**config.mk**
```make
export PLATFORM = asap7
export DESIGN_NAME = edge_event_arbiter
export DESIGN_NICKNAME = d
export VERILOG_FILES = /design/src/rtl/edge_event_arbiter_pkg.sv /design/src/rtl/edge_sync_detect.sv /design/src/rtl/edge_event_arbiter.sv
export SDC_FILE = /design/constraint.sdc
export NUM_CORES = 1
export LEC_CHECK = 0
export BUFFER_PORTS_ARGS = -buffer_cell BUFx2_ASAP7_75t_R
export CORE_MARGIN = 2.5
export CORE_UTILIZATION = 45
export CORNER = WC
export DETAILED_ROUTE_END_ITERATION = 12
export GPL_ROUTABILITY_DRIVEN = 1
export HOLD_SLACK_MARGIN = 15.0
export PLACE_DENSITY = 0.68
export SKIP_LAST_GASP = 1
export SYNTH_ARGS = -nofsm -noshare
export SYNTH_HDL_FRONTEND = slang
export SYNTH_SLANG_ARGS = --single-unit
```
**constraint.sdc**
```tcl
# times in ps, capacitances in fF
create_clock -name clk -period 500 [get_ports clk]
set_input_delay 25 -clock clk [delete_from_list [all_inputs] [get_ports clk]]
set_output_delay 25 -clock clk [all_outputs]
set_load 1 [all_outputs]
```
**src/rtl/edge_event_arbiter_pkg.sv**
```systemverilog
// Shared constants and FSM encoding for the edge event arbiter.
package edge_event_arbiter_pkg;

    localparam int WARMUP_CYCLES = 3;
    localparam int SYNC_STAGES   = 2;

    typedef enum logic {
        ST_EMPTY = 1'b0,
        ST_FULL  = 1'b1
    } state_t;

endpackage

```
**src/rtl/edge_sync_detect.sv**
```systemverilog
// Per-channel synchroniser with rising/falling edge pulse detection.
module edge_sync_detect
    import edge_event_arbiter_pkg::*;
(
    input  logic clk,
    input  logic rst_n,
    input  logic in_s,
    output logic rise_p,
    output logic fall_p
);

    logic [SYNC_STAGES-1:0] sync_q;
    logic                   s3;
    logic                   s2;

    assign s2 = sync_q[SYNC_STAGES-1];

    always_ff @(posedge clk or negedge rst_n) begin
        if (!rst_n) begin
            sync_q <= '0;
            s3     <= 1'b0;
        end else begin
            sync_q <= {sync_q[SYNC_STAGES-2:0], in_s};
            s3     <= s2;
        end
    end

    assign rise_p = s2 & ~s3;
    assign fall_p = ~s2 & s3;

endmodule

```
**src/rtl/edge_event_arbiter.sv**
```systemverilog
// Edge-event collector: pending/overflow tracking, round-robin pick, one event port.
module edge_event_arbiter
    import edge_event_arbiter_pkg::*;
#(
    parameter int N_CH = 4,
    parameter int CH_W = 2
) (
    input  logic            clk,
    input  logic            rst_n,
    input  logic [N_CH-1:0] in_s,
    input  logic [N_CH-1:0] ch_en,
    output logic            evt_valid,
    input  logic            evt_ready,
    output logic [CH_W-1:0] evt_ch,
    output logic            evt_rise,
    output logic            evt_fall,
    output logic [N_CH-1:0] ovf,
    input  logic [N_CH-1:0] ovf_clr
);

    logic [N_CH-1:0] rise_p;
    logic [N_CH-1:0] fall_p;
    logic [N_CH-1:0] rise_v;
    logic [N_CH-1:0] fall_v;
    logic [N_CH-1:0] rp;
    logic [N_CH-1:0] fp;
    logic [N_CH-1:0] pend;
    logic [N_CH-1:0] clr;
    logic [1:0]      wu;
    logic            armed;
    logic            load;
    logic            found;
    logic [CH_W-1:0] ptr;
    logic [CH_W-1:0] win;
    int              idx;
    state_t          state;

    for (genvar i = 0; i < N_CH; i++) begin : g_ch
        edge_sync_detect u_sync (
            .clk    (clk),
            .rst_n  (rst_n),
            .in_s   (in_s[i]),
            .rise_p (rise_p[i]),
            .fall_p (fall_p[i])
        );
    end

    // Masks the bogus edge seen when an input is already high at reset release.
    assign armed = (wu == 2'(WARMUP_CYCLES));

    always_ff @(posedge clk or negedge rst_n) begin
        if (!rst_n) begin
            wu <= '0;
        end else if (!armed) begin
            wu <= wu + 2'd1;
        end
    end

    assign rise_v = rise_p & ch_en & {N_CH{armed}};
    assign fall_v = fall_p & ch_en & {N_CH{armed}};
    assign pend   = rp | fp;
    assign load   = (|pend) && ((state == ST_EMPTY) || evt_ready);

    always_comb begin
        win   = ptr;
        found = 1'b0;
        idx   = 0;
        for (int k = 1; k <= N_CH; k++) begin
            idx = (int'(ptr) + k) % N_CH;
            if (!found && pend[idx[CH_W-1:0]]) begin
                found = 1'b1;
                win   = CH_W'(idx);
            end
        end
    end

    assign clr = load ? (N_CH'(1) << win) : '0;

    always_ff @(posedge clk or negedge rst_n) begin
        if (!rst_n) begin
            rp  <= '0;
            fp  <= '0;
            ovf <= '0;
        end else begin
            rp  <= ch_en & (rise_v | (rp & ~clr));
            fp  <= ch_en & (fall_v | (fp & ~clr));
            ovf <= (ovf & ~ovf_clr)
                 | (rise_v & rp & ~clr)
                 | (fall_v & fp & ~clr);
        end
    end

    always_ff @(posedge clk or negedge rst_n) begin
        if (!rst_n) begin
            state     <= ST_EMPTY;
            evt_valid <= 1'b0;
            evt_ch    <= '0;
            evt_rise  <= 1'b0;
            evt_fall  <= 1'b0;
            ptr       <= CH_W'(N_CH - 1);
        end else begin
            unique case (state)
                ST_EMPTY: begin
                    if (load) begin
                        state     <= ST_FULL;
                        evt_valid <= 1'b1;
                        evt_ch    <= win;
                        evt_rise  <= rp[win];
                        evt_fall  <= fp[win];
                        ptr       <= win;
                    end
                end
                ST_FULL: begin
                    if (load) begin
                        evt_ch   <= win;
                        evt_rise <= rp[win];
                        evt_fall <= fp[win];
                        ptr      <= win;
                    end else if (evt_ready) begin
                        state     <= ST_EMPTY;
                        evt_valid <= 1'b0;
                    end
                end
                default: state <= ST_EMPTY;
            endcase
        end
    end

endmodule

```
==> results.txt, run 1 <==
----------------------------------------------------
[Setup path]
  Critical Path End ... ovf[0]
  Worst setup startpoint ... fp[3]
  R2R Path End ... ovf[0]
  Endpoint class of the critical path ... register
  R2R setup slack ... about 37 ps
  Worst reg-to-reg path cell count ... 7
  Slowest stage cell on the critical path ... DFFASRHQNx1
  Buffers and inverters on the worst path ... 1
  Maximum fanout along the worst path ... 8
  Largest stage delay on the critical path ... 132 ps
  Path length in cells of the critical path ... 7
  Startpoint type of the worst setup path ... register
  Crit path cell chain ... NAND2x2 > AO221x1 > AO21x1 > NOR2x1 > NAND2x1 > AO32x1 > BUFx2
  CP Data Arrival Time ... 511 ps
  Required time at the worst-slack endpoint ... ~550 ps
  CP Class ... register to register
  Cell class contributing the biggest share of worst-path delay ... compound AO/OA/AOI/OAI gates
  Worst r2r src ... fp[3]

[Power and ir drop]
  Largest voltage drop on the vdd net ... between 1500 and 2000 uV
  Static Leakage ... approximately 270 nW
  PwrDens ... between 6000 and 7000 nW/um^2

[CTS]
  # Post-CTS Setup Buffers ... 0
  Cell at the root of the clock tree ... BUFx2
  Clock buffer count from CTS ... 5
  Max H-tree Level ... 2
  Hold bufs inserted after CTS ... 41
  Insertion delay to the later sink of the worst-skew pair ... 77 ps
  Worst-case clock buffer depth ... 2
  Clock transition at the register clock pins on the worst setup and hold paths after CTS ... around 51 ps
  Gates resized, CTS repair ... 0
  TritonCTS sink count ... 34
  CTS tree ... built

[Timing]
  Largest clock skew in the final design ... just under 8 ps
  Remaining max-slew budget at the tightest pin ... 34.7%
  Hold WS ... around 20 ps
  Total Negative Setup Slacks ... 0 ps
  Maximum achievable frequency ... between 2000 and 2500 MHz
  Min Clock Period, post-route ... 463 ps
  RSZ-0062 raised after global routing ... no
  Actual transition at the worst max-transition pin ... approximately 210 ps
  Final hold violation count ... 0
  Final slew viol count ... 0
  Number of setup violations in the final report ... 0
  Part of the cycle the worst path needs ... between 90 and 100%

[Logic synthesis]
  Adder-cell share of the synthesized area ... 0%
  Netlist cell types ... 28
  Flip-flop and latch count after synthesis ... 34
  Xor and xnor area share after synthesis ... 0%
  Syn avg cell area ... around 0.15 um^2
  Netlist area before placement ... ~23 um^2
  Yosys warnings ... 1
  Cells after Synth ... 155
  Area share of and/or/nand/nor cells after synthesis ... approximately 17%
  Compound-gate portion of the synthesized area ... around 17%
  Largest family of logic cells by synthesized area ... compound AO/OA/AOI/OAI gates
  Fraction of the yosys area taken by sequential cells ... 55.3%

[Placed design]
  DPL Wire Length ... between 300 and 400 um
  IO Port Bufs ... 23
  Routability Congestion ... between 0.5 and 0.6

[Detailed routing]
  Via-to-Cell Ratio ... roughly 5.6
  Pre-antenna DRT Iters ... 4
  Starting DRT DRC Count ... 52
  Routed WL ... approximately 430 um
  DRT antenna net count ... 0
  Total DRC errors in the routed layout ... 0
  Via count ... ~1,700
  Wire length per cell ... 1.41 um

[Worst hold path]
  Critical hold path startpoint ... in_s[0]
  Path category of the worst min-delay check ... primary input to register

[Global route]
  Vias in the first global route ... roughly 1,600
  Maximum number of pins on one net before global-route repair ... 33
  GR Util All Layers ... roughly 3.7%
  Overall overflow remaining after global route ... 0
  Global-route wire length before repair ... about 730 um

[Final layout]
  Layout Nets ... 271
  Total inserted antenna cells ... 0
  Share of cells above drive strength 1 ... around two fifths
  Post-layout util ... 65.0%
  Fill cells ... approximately 270
  Area Overhead vs Synth ... 34.2%

[Die]
  Ports placed on the boundary ... 24
  Die Area ... roughly 150 um^2
  Overall die height ... approximately 12 um
  Core area ... roughly 48 um^2
  Standard-cell rows ... 25
  Starting Density ... 48.4%
  Die boundary width ... about 12 um

[Run]
  Number of max-capacitance violations reported ... 0

[Outcome]
  Run status ... complete, no violations

----------------------------------------------------
-- routing by layer --
metal | global-route usage (%) | wire (um) | part of all wire [%] | vias to the layer above
M7 | 0 | 0 | 0 | -
M6 | 0 | 0 | 0 | 0
M5 | 1.74 | 25 | 5.8 | 0
M4 | 1.89 | 51 | 12 | 20
M3 | 7.30 | 212 | 49 | 95
M2 | 7.18 | 145 | 33 | 935
M1 | - | - | - | 674
-- cells in the mapped netlist, drive strengths merged --
cell	number	area share [%]
OA21	1	0.44
OR2	7	3.1
OA211	2	1.0
AOI211	1	0.75
AO221	2	1.3
OR3	9	3.4
OA22	1	0.63
AND3	1	0.38
NOR2	2	0.75
INV	37	6.9
AO33	8	5.0
DFFASRHQN	34	55
OAI21	4	2.0
AO21	7	2.7
BUF	7	3.2
NAND2	15	5.9
AND4	2	0.94
TIEHI	1	0.19
AO32	4	2.0
AOI21	3	1.5
AND2	7	2.6
-- metrics by stage --
stage               worst slack [ps]  cells  total power [W]  cell area [um^2]
finish                          37.3    307         0.000194              31.3
global route                    15.1    307         0.000204              31.3
CTS                             37.2    304         0.000196              31.0
detailed placement              64.3    255         0.000149              27.2
global placement                68.6    255         0.000148              27.2
floorplan                       79.0    188         0.000144              24.7
-- worst min-delay path: cells and delay by family --
kind	cells	cell delay, ps
buf+inv	4	102
-- worst min-delay path by stage --
stage	cells past startpoint	slack [ps]	to
finish	4	20	g_ch[0].u_sync.sync_q[0]
global route	4	15	g_ch[0].u_sync.sync_q[0]
CTS	4	15	g_ch[2].u_sync.sync_q[0]
detailed placement	1	32	g_ch[0].u_sync.sync_q[0]
global placement	1	32	g_ch[3].u_sync.sync_q[0]
floorplan	0	-18	ptr[0]
-- where the power goes --
part | leakage [nW] | internal (W) | switching, W
Combinational | 177 | 0.0000406 | 0.0000357
Clock | 14.3 | 0.0000218 | 0.0000208
Sequential | 81.3 | 0.0000657 | 0.00000969
-- cell type report --
type | count | area, um^2 | share of cell area, %
clock inverter | 1 | 0.0729 | 0.233
timing repair buffer | 68 | 4.96 | 15.9
tap | 50 | 1.46 | 4.66
multi-input combinational | 76 | 8.00 | 25.6
sequential | 34 | 12.9 | 41.2
clock buffer | 7 | 0.773 | 2.47
inverter | 37 | 1.62 | 5.18
tie | 34 | 1.49 | 4.76
-- registers in the layout (all words and copies together) (netlist names) --
signal	flops
evt_ch	2
evt_fall	1
evt_rise	1
evt_valid	1
fp	4
g_ch.u_sync.s3	4
g_ch.u_sync.sync_q	8
ovf	4
ptr	2
rp	4
state	1
wu	2
-- placed cells by master, fill, tap and decap left out --
cell,n
AND4x2,1
NOR2x1,2
AO21x2,1
BUFx2,73
OR2x2,5
OAI21x1,4
NAND2x2,1
AND3x1,1
TIEHIx1,34
INVx3,1
DFFASRHQNx1,34
NAND2x1,14
OR3x1,9
OR2x4,1
AO21x1,6
OR2x6,1
OA211x2,2
AND4x1,1
OA21x2,1
AOI21x1,3
AO221x1,2
BUFx10,2
INVx1,37
AO33x2,8
OA22x2,1
AOI211x1,1
AO32x1,4
AND2x2,7
-- cells by family after synthesis --
logic type	count (synthesis)
and+or+nand+nor	43
DFF	34
buffers and inverters	44
AOI/OAI and AO/OA	33
other	1
Power figures use the tool's default switching activity.
==> inputs of run 2 (changes only) <==
Settings changed: CORE_ASPECT_RATIO from default to 0.7.
==> run 2 against run 1 <==
Compared with the run above: clock power about the same; sequential share of layout area is 0.51 points higher; sequential cell count did not move; worst setup slack got worse by 3.9 ps; power is 0.47% higher; first-iteration DRC count rose by 40%; via count up 3.1%; highest routed layer unchanged.
==> results.txt, run 2 (synthesis gave the netlist of run 1 again) <==
----------------------------------------------------
[CTS]
  # Post-CTS Setup Buffers ... 0
  Worst-case clock buffer depth ... 2
  Clock transition at the register clock pins on the worst setup and hold paths after CTS ... around 48 ps
  Cell at the root of the clock tree ... BUFx2
  Max H-tree Level ... 2
  Gates resized, CTS repair ... 0
  CTS tree ... built
  Hold bufs inserted after CTS ... 42
  TritonCTS sink count ... 34
  Clock buffer count from CTS ... 5
  Insertion delay to the later sink of the worst-skew pair ... about 76 ps

[Final layout]
  Post-layout util ... a little under two thirds
  Total inserted antenna cells ... 0
  Area Overhead vs Synth ... 32.5%
  Leading cell type in the layout, fill and taps excluded ... BUFx2
  Most frequent cells in the layout ... BUFx2 (71), INVx1 (37), DFFASRHQNx1 (34), TIEHIx1 (34), NAND2x1 (14)
  Share of cells above drive strength 1 ... about two fifths
  Layout Nets ... 269
  Largest register FFs ... 8
  Register with the most flip-flops ... g_ch.u_sync.sync_q
  Post-Layout Cell Count ... between 200 and 300

[Timing]
  Maximum achievable frequency ... ~2100 MHz
  Part of the cycle the worst path needs ... 93.3%
  Number of setup violations in the final report ... 0
  Min Clock Period, post-route ... between 400 and 500 ps
  RSZ-0062 raised after global routing ... no
  Total Negative Setup Slacks ... 0 ps
  Largest clock skew in the final design ... around 7 ps
  Hold WS ... around 16 ps
  Remaining max-slew budget at the tightest pin ... between 30% and 40%
  Actual transition at the worst max-transition pin ... around 210 ps
  Final slew viol count ... 0
  Final hold violation count ... 0

[Detailed routing]
  Routed WL ... between 400 and 500 um
  Total DRC errors in the routed layout ... 0
  Wire length per cell ... approximately 1.6 um
  Pre-antenna DRT Iters ... 4
  Starting DRT DRC Count ... 73
  Via-to-Cell Ratio ... 5.99
  DRT antenna net count ... 0
  Via count ... 1,778

[Die]
  Standard-cell rows ... 21
  Die boundary width ... about 14 um
  Die Area ... between 100 and 150 um^2
  Ports placed on the boundary ... 24
  Core area ... around 48 um^2
  Overall die height ... roughly 11 um
  Starting Density ... 48.2%

[Run]
  Number of max-capacitance violations reported ... 0

[Power and ir drop]
  PwrDens ... around 6300 nW/um^2
  Largest voltage drop on the vdd net ... approximately 2600 uV
  Tot Pwr ... about 0.00020 W
  Static Leakage ... approximately 270 nW

[Placed design]
  IO Port Bufs ... 23
  DPL Wire Length ... approximately 350 um
  Routability Congestion ... around 0.57
  Cells after DPL ... 247

[Global route]
  Vias in the first global route ... about 1,700
  Maximum number of pins on one net before global-route repair ... 33
  Overall overflow remaining after global route ... 0
  Global-route wire length before repair ... between 700 and 800 um
  GR Util All Layers ... roughly 4.0%

[Outcome]
  Run status ... complete, no violations

[Worst hold path]
  Path category of the worst min-delay check ... primary input to async pin

[Setup path]
  Startpoint type of the worst setup path ... register
  Required time at the worst-slack endpoint ... 550 ps
  CP Class ... register to register
  CP Data Arrival Time ... approximately 520 ps
  Endpoint class of the critical path ... register
  Maximum fanout along the worst path ... 8

----------------------------------------------------
==> run 2: worst paths after layout <==
kind | start | endpoint | slack, ps | cells after the start
min in group clk | in_s[1] | g_ch[1].u_sync.sync_q[0] | 19 | 4
worst min register to register | g_ch[0].u_sync.sync_q[0] | g_ch[0].u_sync.sync_q[1] | 67 | 1
max in group asynchronous | rst_n | fp[3] | 372 | 5
worst max-delay path | fp[3] | ovf[0] | 33 | 7
worst min-delay path | rst_n | ptr[0] | 16 | 5
worst max register to register | fp[3] | ovf[0] | 33 | 7
==> run 2: through the flow <==
stage                     area, um^2  setup WS [ps]
after floorplan                 24.7           79.0
after global placement          27.0           71.9
after detailed placement        27.0           65.8
after CTS                       30.9           40.2
after global routing            30.9           25.6
final                           30.9           33.4
==> run 2: final cells by class <==
cell class / count / area, um^2
clock inverter: 1 / 0.0729
fill: 260 / 17.5
multi-input combinational: 76 / 8.00
tie: 34 / 1.49
sequential: 34 / 12.9
timing repair buffer: 66 / 4.81
inverter: 37 / 1.62
tap: 42 / 1.22
clock buffer: 7 / 0.773
==> run 2: worst max-delay path, cell delays in order, from the launching register on <==
cell	delay, ps
DFFASRHQNx1	133
NAND2x2	40
AO221x1	47
AO21x1	58
NOR2x1	52
NAND2x1	37
AO32x1	45
BUFx2	28
==> run 2: power breakdown <==
| part | internal, W | switching [W] | total, W |
|---|---|---|---|
| Combinational | 0.0000404 | 0.0000363 | 0.0000769 |
| Sequential | 0.0000657 | 0.00000997 | 0.0000758 |
| Clock | 0.0000218 | 0.0000210 | 0.0000428 |
| Total | 0.000128 | 0.0000672 | 0.000195 |
==> run 2: layer usage <==
| metal | global-route usage (%) | vias to the layer above | wire length (um) | share of wire (%) |
|---|---|---|---|---|
| M1 | - | 670 | - | - |
| M2 | 8.06 | 961 | 155 | 33 |
| M3 | 7.85 | 120 | 228 | 49 |
| M4 | 1.95 | 27 | 52 | 11 |
| M5 | 1.81 | 0 | 31 | 6.6 |
| M6 | 0 | 0 | 0 | 0 |
| M7 | 0 | - | 0 | 0 |
==> inputs of run 3 (changes only) <==
--- a/config.mk
+++ b/config.mk
@@ -19,2 +19,4 @@
 export SYNTH_HDL_FRONTEND = slang
+export SYNTH_HIERARCHICAL = 1
+export SYNTH_MINIMUM_KEEP_SIZE = 0
 export SYNTH_SLANG_ARGS = --single-unit
--- a/constraint.sdc
+++ b/constraint.sdc
@@ -4,2 +4,2 @@
 set_output_delay 25 -clock clk [all_outputs]
-set_load 1 [all_outputs]
+set_load 5 [all_outputs]
==> run 3 against run 2 <==
Compared with the run above: highest routed layer unchanged; die area grew 4.1%; worst hold slack gained 5.5 ps; synthesized area grew 6.9%; global-route usage shrank 0.61 points; first-iteration DRC count shrank 52%; sequential power shrank 1%; clock power shrank 21%; sequential share of layout area shrank 0.54 points; largest cell class unchanged; non-clock buffer count shrank 3.
==> results.txt, run 3 <==
----------------------------------------------------
[Logic synthesis]
  Area share of and/or/nand/nor cells after synthesis ... between 15 and 20%
  Adder-cell share of the synthesized area ... 0%
  Async set or reset register ratio after synthesis ... 100%
  Most repeated cell in the gate-level netlist after synthesis ... DFFASRHQNx1
  Top area cells in the synthesized netlist ... DFFASRHQNx1 (52%), INVx1 (5.1%), AO32x1 (4.7%), AND2x2 (4.2%), NAND2x1 (3.5%)
  Netlist area before placement ... ~25 um^2
  Top FF cell, synth ... DFFASRHQNx1
  Largest family of logic cells by synthesized area ... compound AO/OA/AOI/OAI gates
  Fraction of the yosys area taken by sequential cells ... around half
  Post-synth top area share ... about half
  Yosys warnings ... 36
  Syn avg cell area ... ~0.15 um^2
  Synth cell count leaders ... DFFASRHQNx1 (34), INVx1 (29), AND2x2 (12)
  Compound-gate portion of the synthesized area ... between 10% and 20%
  Xor and xnor area share after synthesis ... 0%
  Netlist cell types ... 24
  Leading area contributor after synthesis ... DFFASRHQNx1
  Cells after Synth ... 168
  Flip-flop and latch count after synthesis ... 34

[CTS]
  Clock transition at the register clock pins on the worst setup and hold paths after CTS ... about 46 ps
  Max H-tree Level ... 2
  TritonCTS sink count ... 34
  CTS tree ... built
  Hold bufs inserted after CTS ... 37
  Gates resized, CTS repair ... 0
  Cell at the root of the clock tree ... BUFx2
  Insertion delay to the later sink of the worst-skew pair ... ~77 ps
  # Post-CTS Setup Buffers ... 0
  Worst-case clock buffer depth ... 2
  Clock buffer count from CTS ... 5

[Die]
  Standard-cell rows ... 22
  Die Area ... 156 um^2
  Core area ... between 50 and 60 um^2
  Overall die height ... roughly 11 um
  Starting Density ... around 48%
  Ports placed on the boundary ... 24
  Die boundary width ... 13.9 um

[Final layout]
  Most frequent cells in the layout ... BUFx2 (68), DFFASRHQNx1 (34), TIEHIx1 (34), INVx1 (29), AND2x2 (12)
  Leading cell type in the layout, fill and taps excluded ... BUFx2
  Share of cells above drive strength 1 ... roughly 42%
  Register with the most flip-flops ... g_ch.u_sync/sync_q
  Largest register FFs ... 8
  Fill cells ... ~280
  Post-Layout Cell Count ... 297
  Total inserted antenna cells ... 0
  Area Overhead vs Synth ... 25.6%
  Layout Nets ... between 200 and 300

[Detailed routing]
  DRT antenna net count ... 0
  Routed WL ... around 420 um
  Total DRC errors in the routed layout ... 0
  Via-to-Cell Ratio ... 5.57
  Starting DRT DRC Count ... 35
  Pre-antenna DRT Iters ... 4
  Wire length per cell ... roughly 1.4 um
  Via count ... around 1,700

[Setup path]
  Worst r2r src ... ptr[1]
  Maximum fanout along the worst path ... 11
  CP Data Arrival Time ... roughly 530 ps
  Endpoint class of the critical path ... register
  Startpoint type of the worst setup path ... register
  CP Class ... register to register
  Worst reg-to-reg path cell count ... 7
  Required time at the worst-slack endpoint ... around 550 ps
  R2R Path End ... ovf[2]
  R2R setup slack ... between 15 and 20 ps

[Timing]
  Largest clock skew in the final design ... slightly below 8 ps
  Remaining max-slew budget at the tightest pin ... 61.1%
  Maximum achievable frequency ... around 2100 MHz
  Part of the cycle the worst path needs ... between 90% and 100%
  Final hold violation count ... 0
  Min Clock Period, post-route ... 482 ps
  Total Negative Setup Slacks ... 0 ps
  Number of setup violations in the final report ... 0
  Actual transition at the worst max-transition pin ... ~120 ps
  RSZ-0062 raised after global routing ... no
  Final slew viol count ... 0

[Worst hold path]
  Critical hold path startpoint ... in_s[0]
  Number of stages on the worst hold path ... 4
  Path category of the worst min-delay check ... primary input to register
  Endpoint with the worst hold slack ... g_ch[0].u_sync/sync_q[0]

[Placed design]
  DPL Wire Length ... ~320 um
  Routability Congestion ... 0.516
  IO Port Bufs ... 23
  Cells after DPL ... between 200 and 300

[Global route]
  Vias in the first global route ... 1,547
  Overall overflow remaining after global route ... 0
  Maximum number of pins on one net before global-route repair ... 19
  GR Util All Layers ... under 10%
  Global-route wire length before repair ... 693 um

[Run]
  Number of max-capacitance violations reported ... 0

[Power and ir drop]
  Tot Pwr ... between 0.00015 and 0.0002 W
  PwrDens ... 6230 nW/um^2
  Largest voltage drop on the vdd net ... around 3100 uV
  Static Leakage ... 279 nW

[Outcome]
  Run status ... complete, no violations

----------------------------------------------------
-- run 3: changes by cell type in the layout (fill, tap and decap cells not counted), moves of 5 or more --
cell and change:
AO33x2 -8, INVx1 -8, OA21x2 +7, AO32x1 +6, AND2x2 +5, OR3x1 -5
-- run 3: worst max path at each step --
stage | slack [ps] | cells past startpoint | start | endpoint
after CTS | 15 | 7 | ptr[1] | ovf[2]
after detailed placement | 40 | 6 | ptr[1] | evt_fall
after floorplan | 35 | 8 | fp[1] | evt_rise
final | 18 | 7 | ptr[1] | ovf[2]
after global routing | 1 | 7 | ptr[1] | ovf[2]
after global placement | 39 | 6 | ptr[1] | evt_fall
-- run 3: cell families (layout without fill, tap and decap cells) --
family	after synthesis	count (layout)
DFF	34	34
buffers and inverters	47	103
other	5	34
AOI/OAI and AO/OA	40	40
and+or+nand+nor	42	42
-- run 3: where the power goes --
group / total, W / internal (W) / leakage, nW / switching [W]
combinational: 0.0000859 / 0.0000394 / 189 / 0.0000463
clock: 0.0000340 / 0.0000139 / 9.08 / 0.0000201
sequential: 0.0000750 / 0.0000659 / 81.2 / 0.00000902
-- run 3: through the flow --
step	instance area, um^2	util [%]	setup slack (ps)	hold slack (ps)
6_report	31.3	59.8	17.8	21.3
5_1_grt	31.3	59.8	1.14	16.8
4_1_cts	31.1	59.6	14.7	16.8
3_5_place_dp	27.8	53.2	39.9	32.0
3_3_place_gp	27.8	53.2	39.2	31.9
2_1_floorplan	26.2	-	35.3	-17.8
-- run 3: cell type report --
cell class | instances | area, um^2 | area share, %
clock buffers | 6 | 0.539 | 1.72
clock inverters | 1 | 0.0729 | 0.233
inverters | 33 | 1.62 | 5.17
multi-input cells | 82 | 8.81 | 28.1
flip-flops and latches | 34 | 12.9 | 41.2
well taps | 44 | 1.28 | 4.10
tie cells | 34 | 1.49 | 4.75
repair buffers | 63 | 4.59 | 14.7
-- run 3: critical path: stages, from the launching register on --
cell and delay, ps:
DFFASRHQNx1 142, AOI21x1 45, AOI22x1 24, OA211x2 87
NAND2x1 50, OR3x1 43, AO32x1 39, BUFx2 27
-- run 3: layer usage --
layer / track usage, % / wire length (um)
M7: 0 / 0
M6: 0 / 0
M5: 1.22 / 19
M4: 1.86 / 45
M3: 6.16 / 181
M2: 7.47 / 172
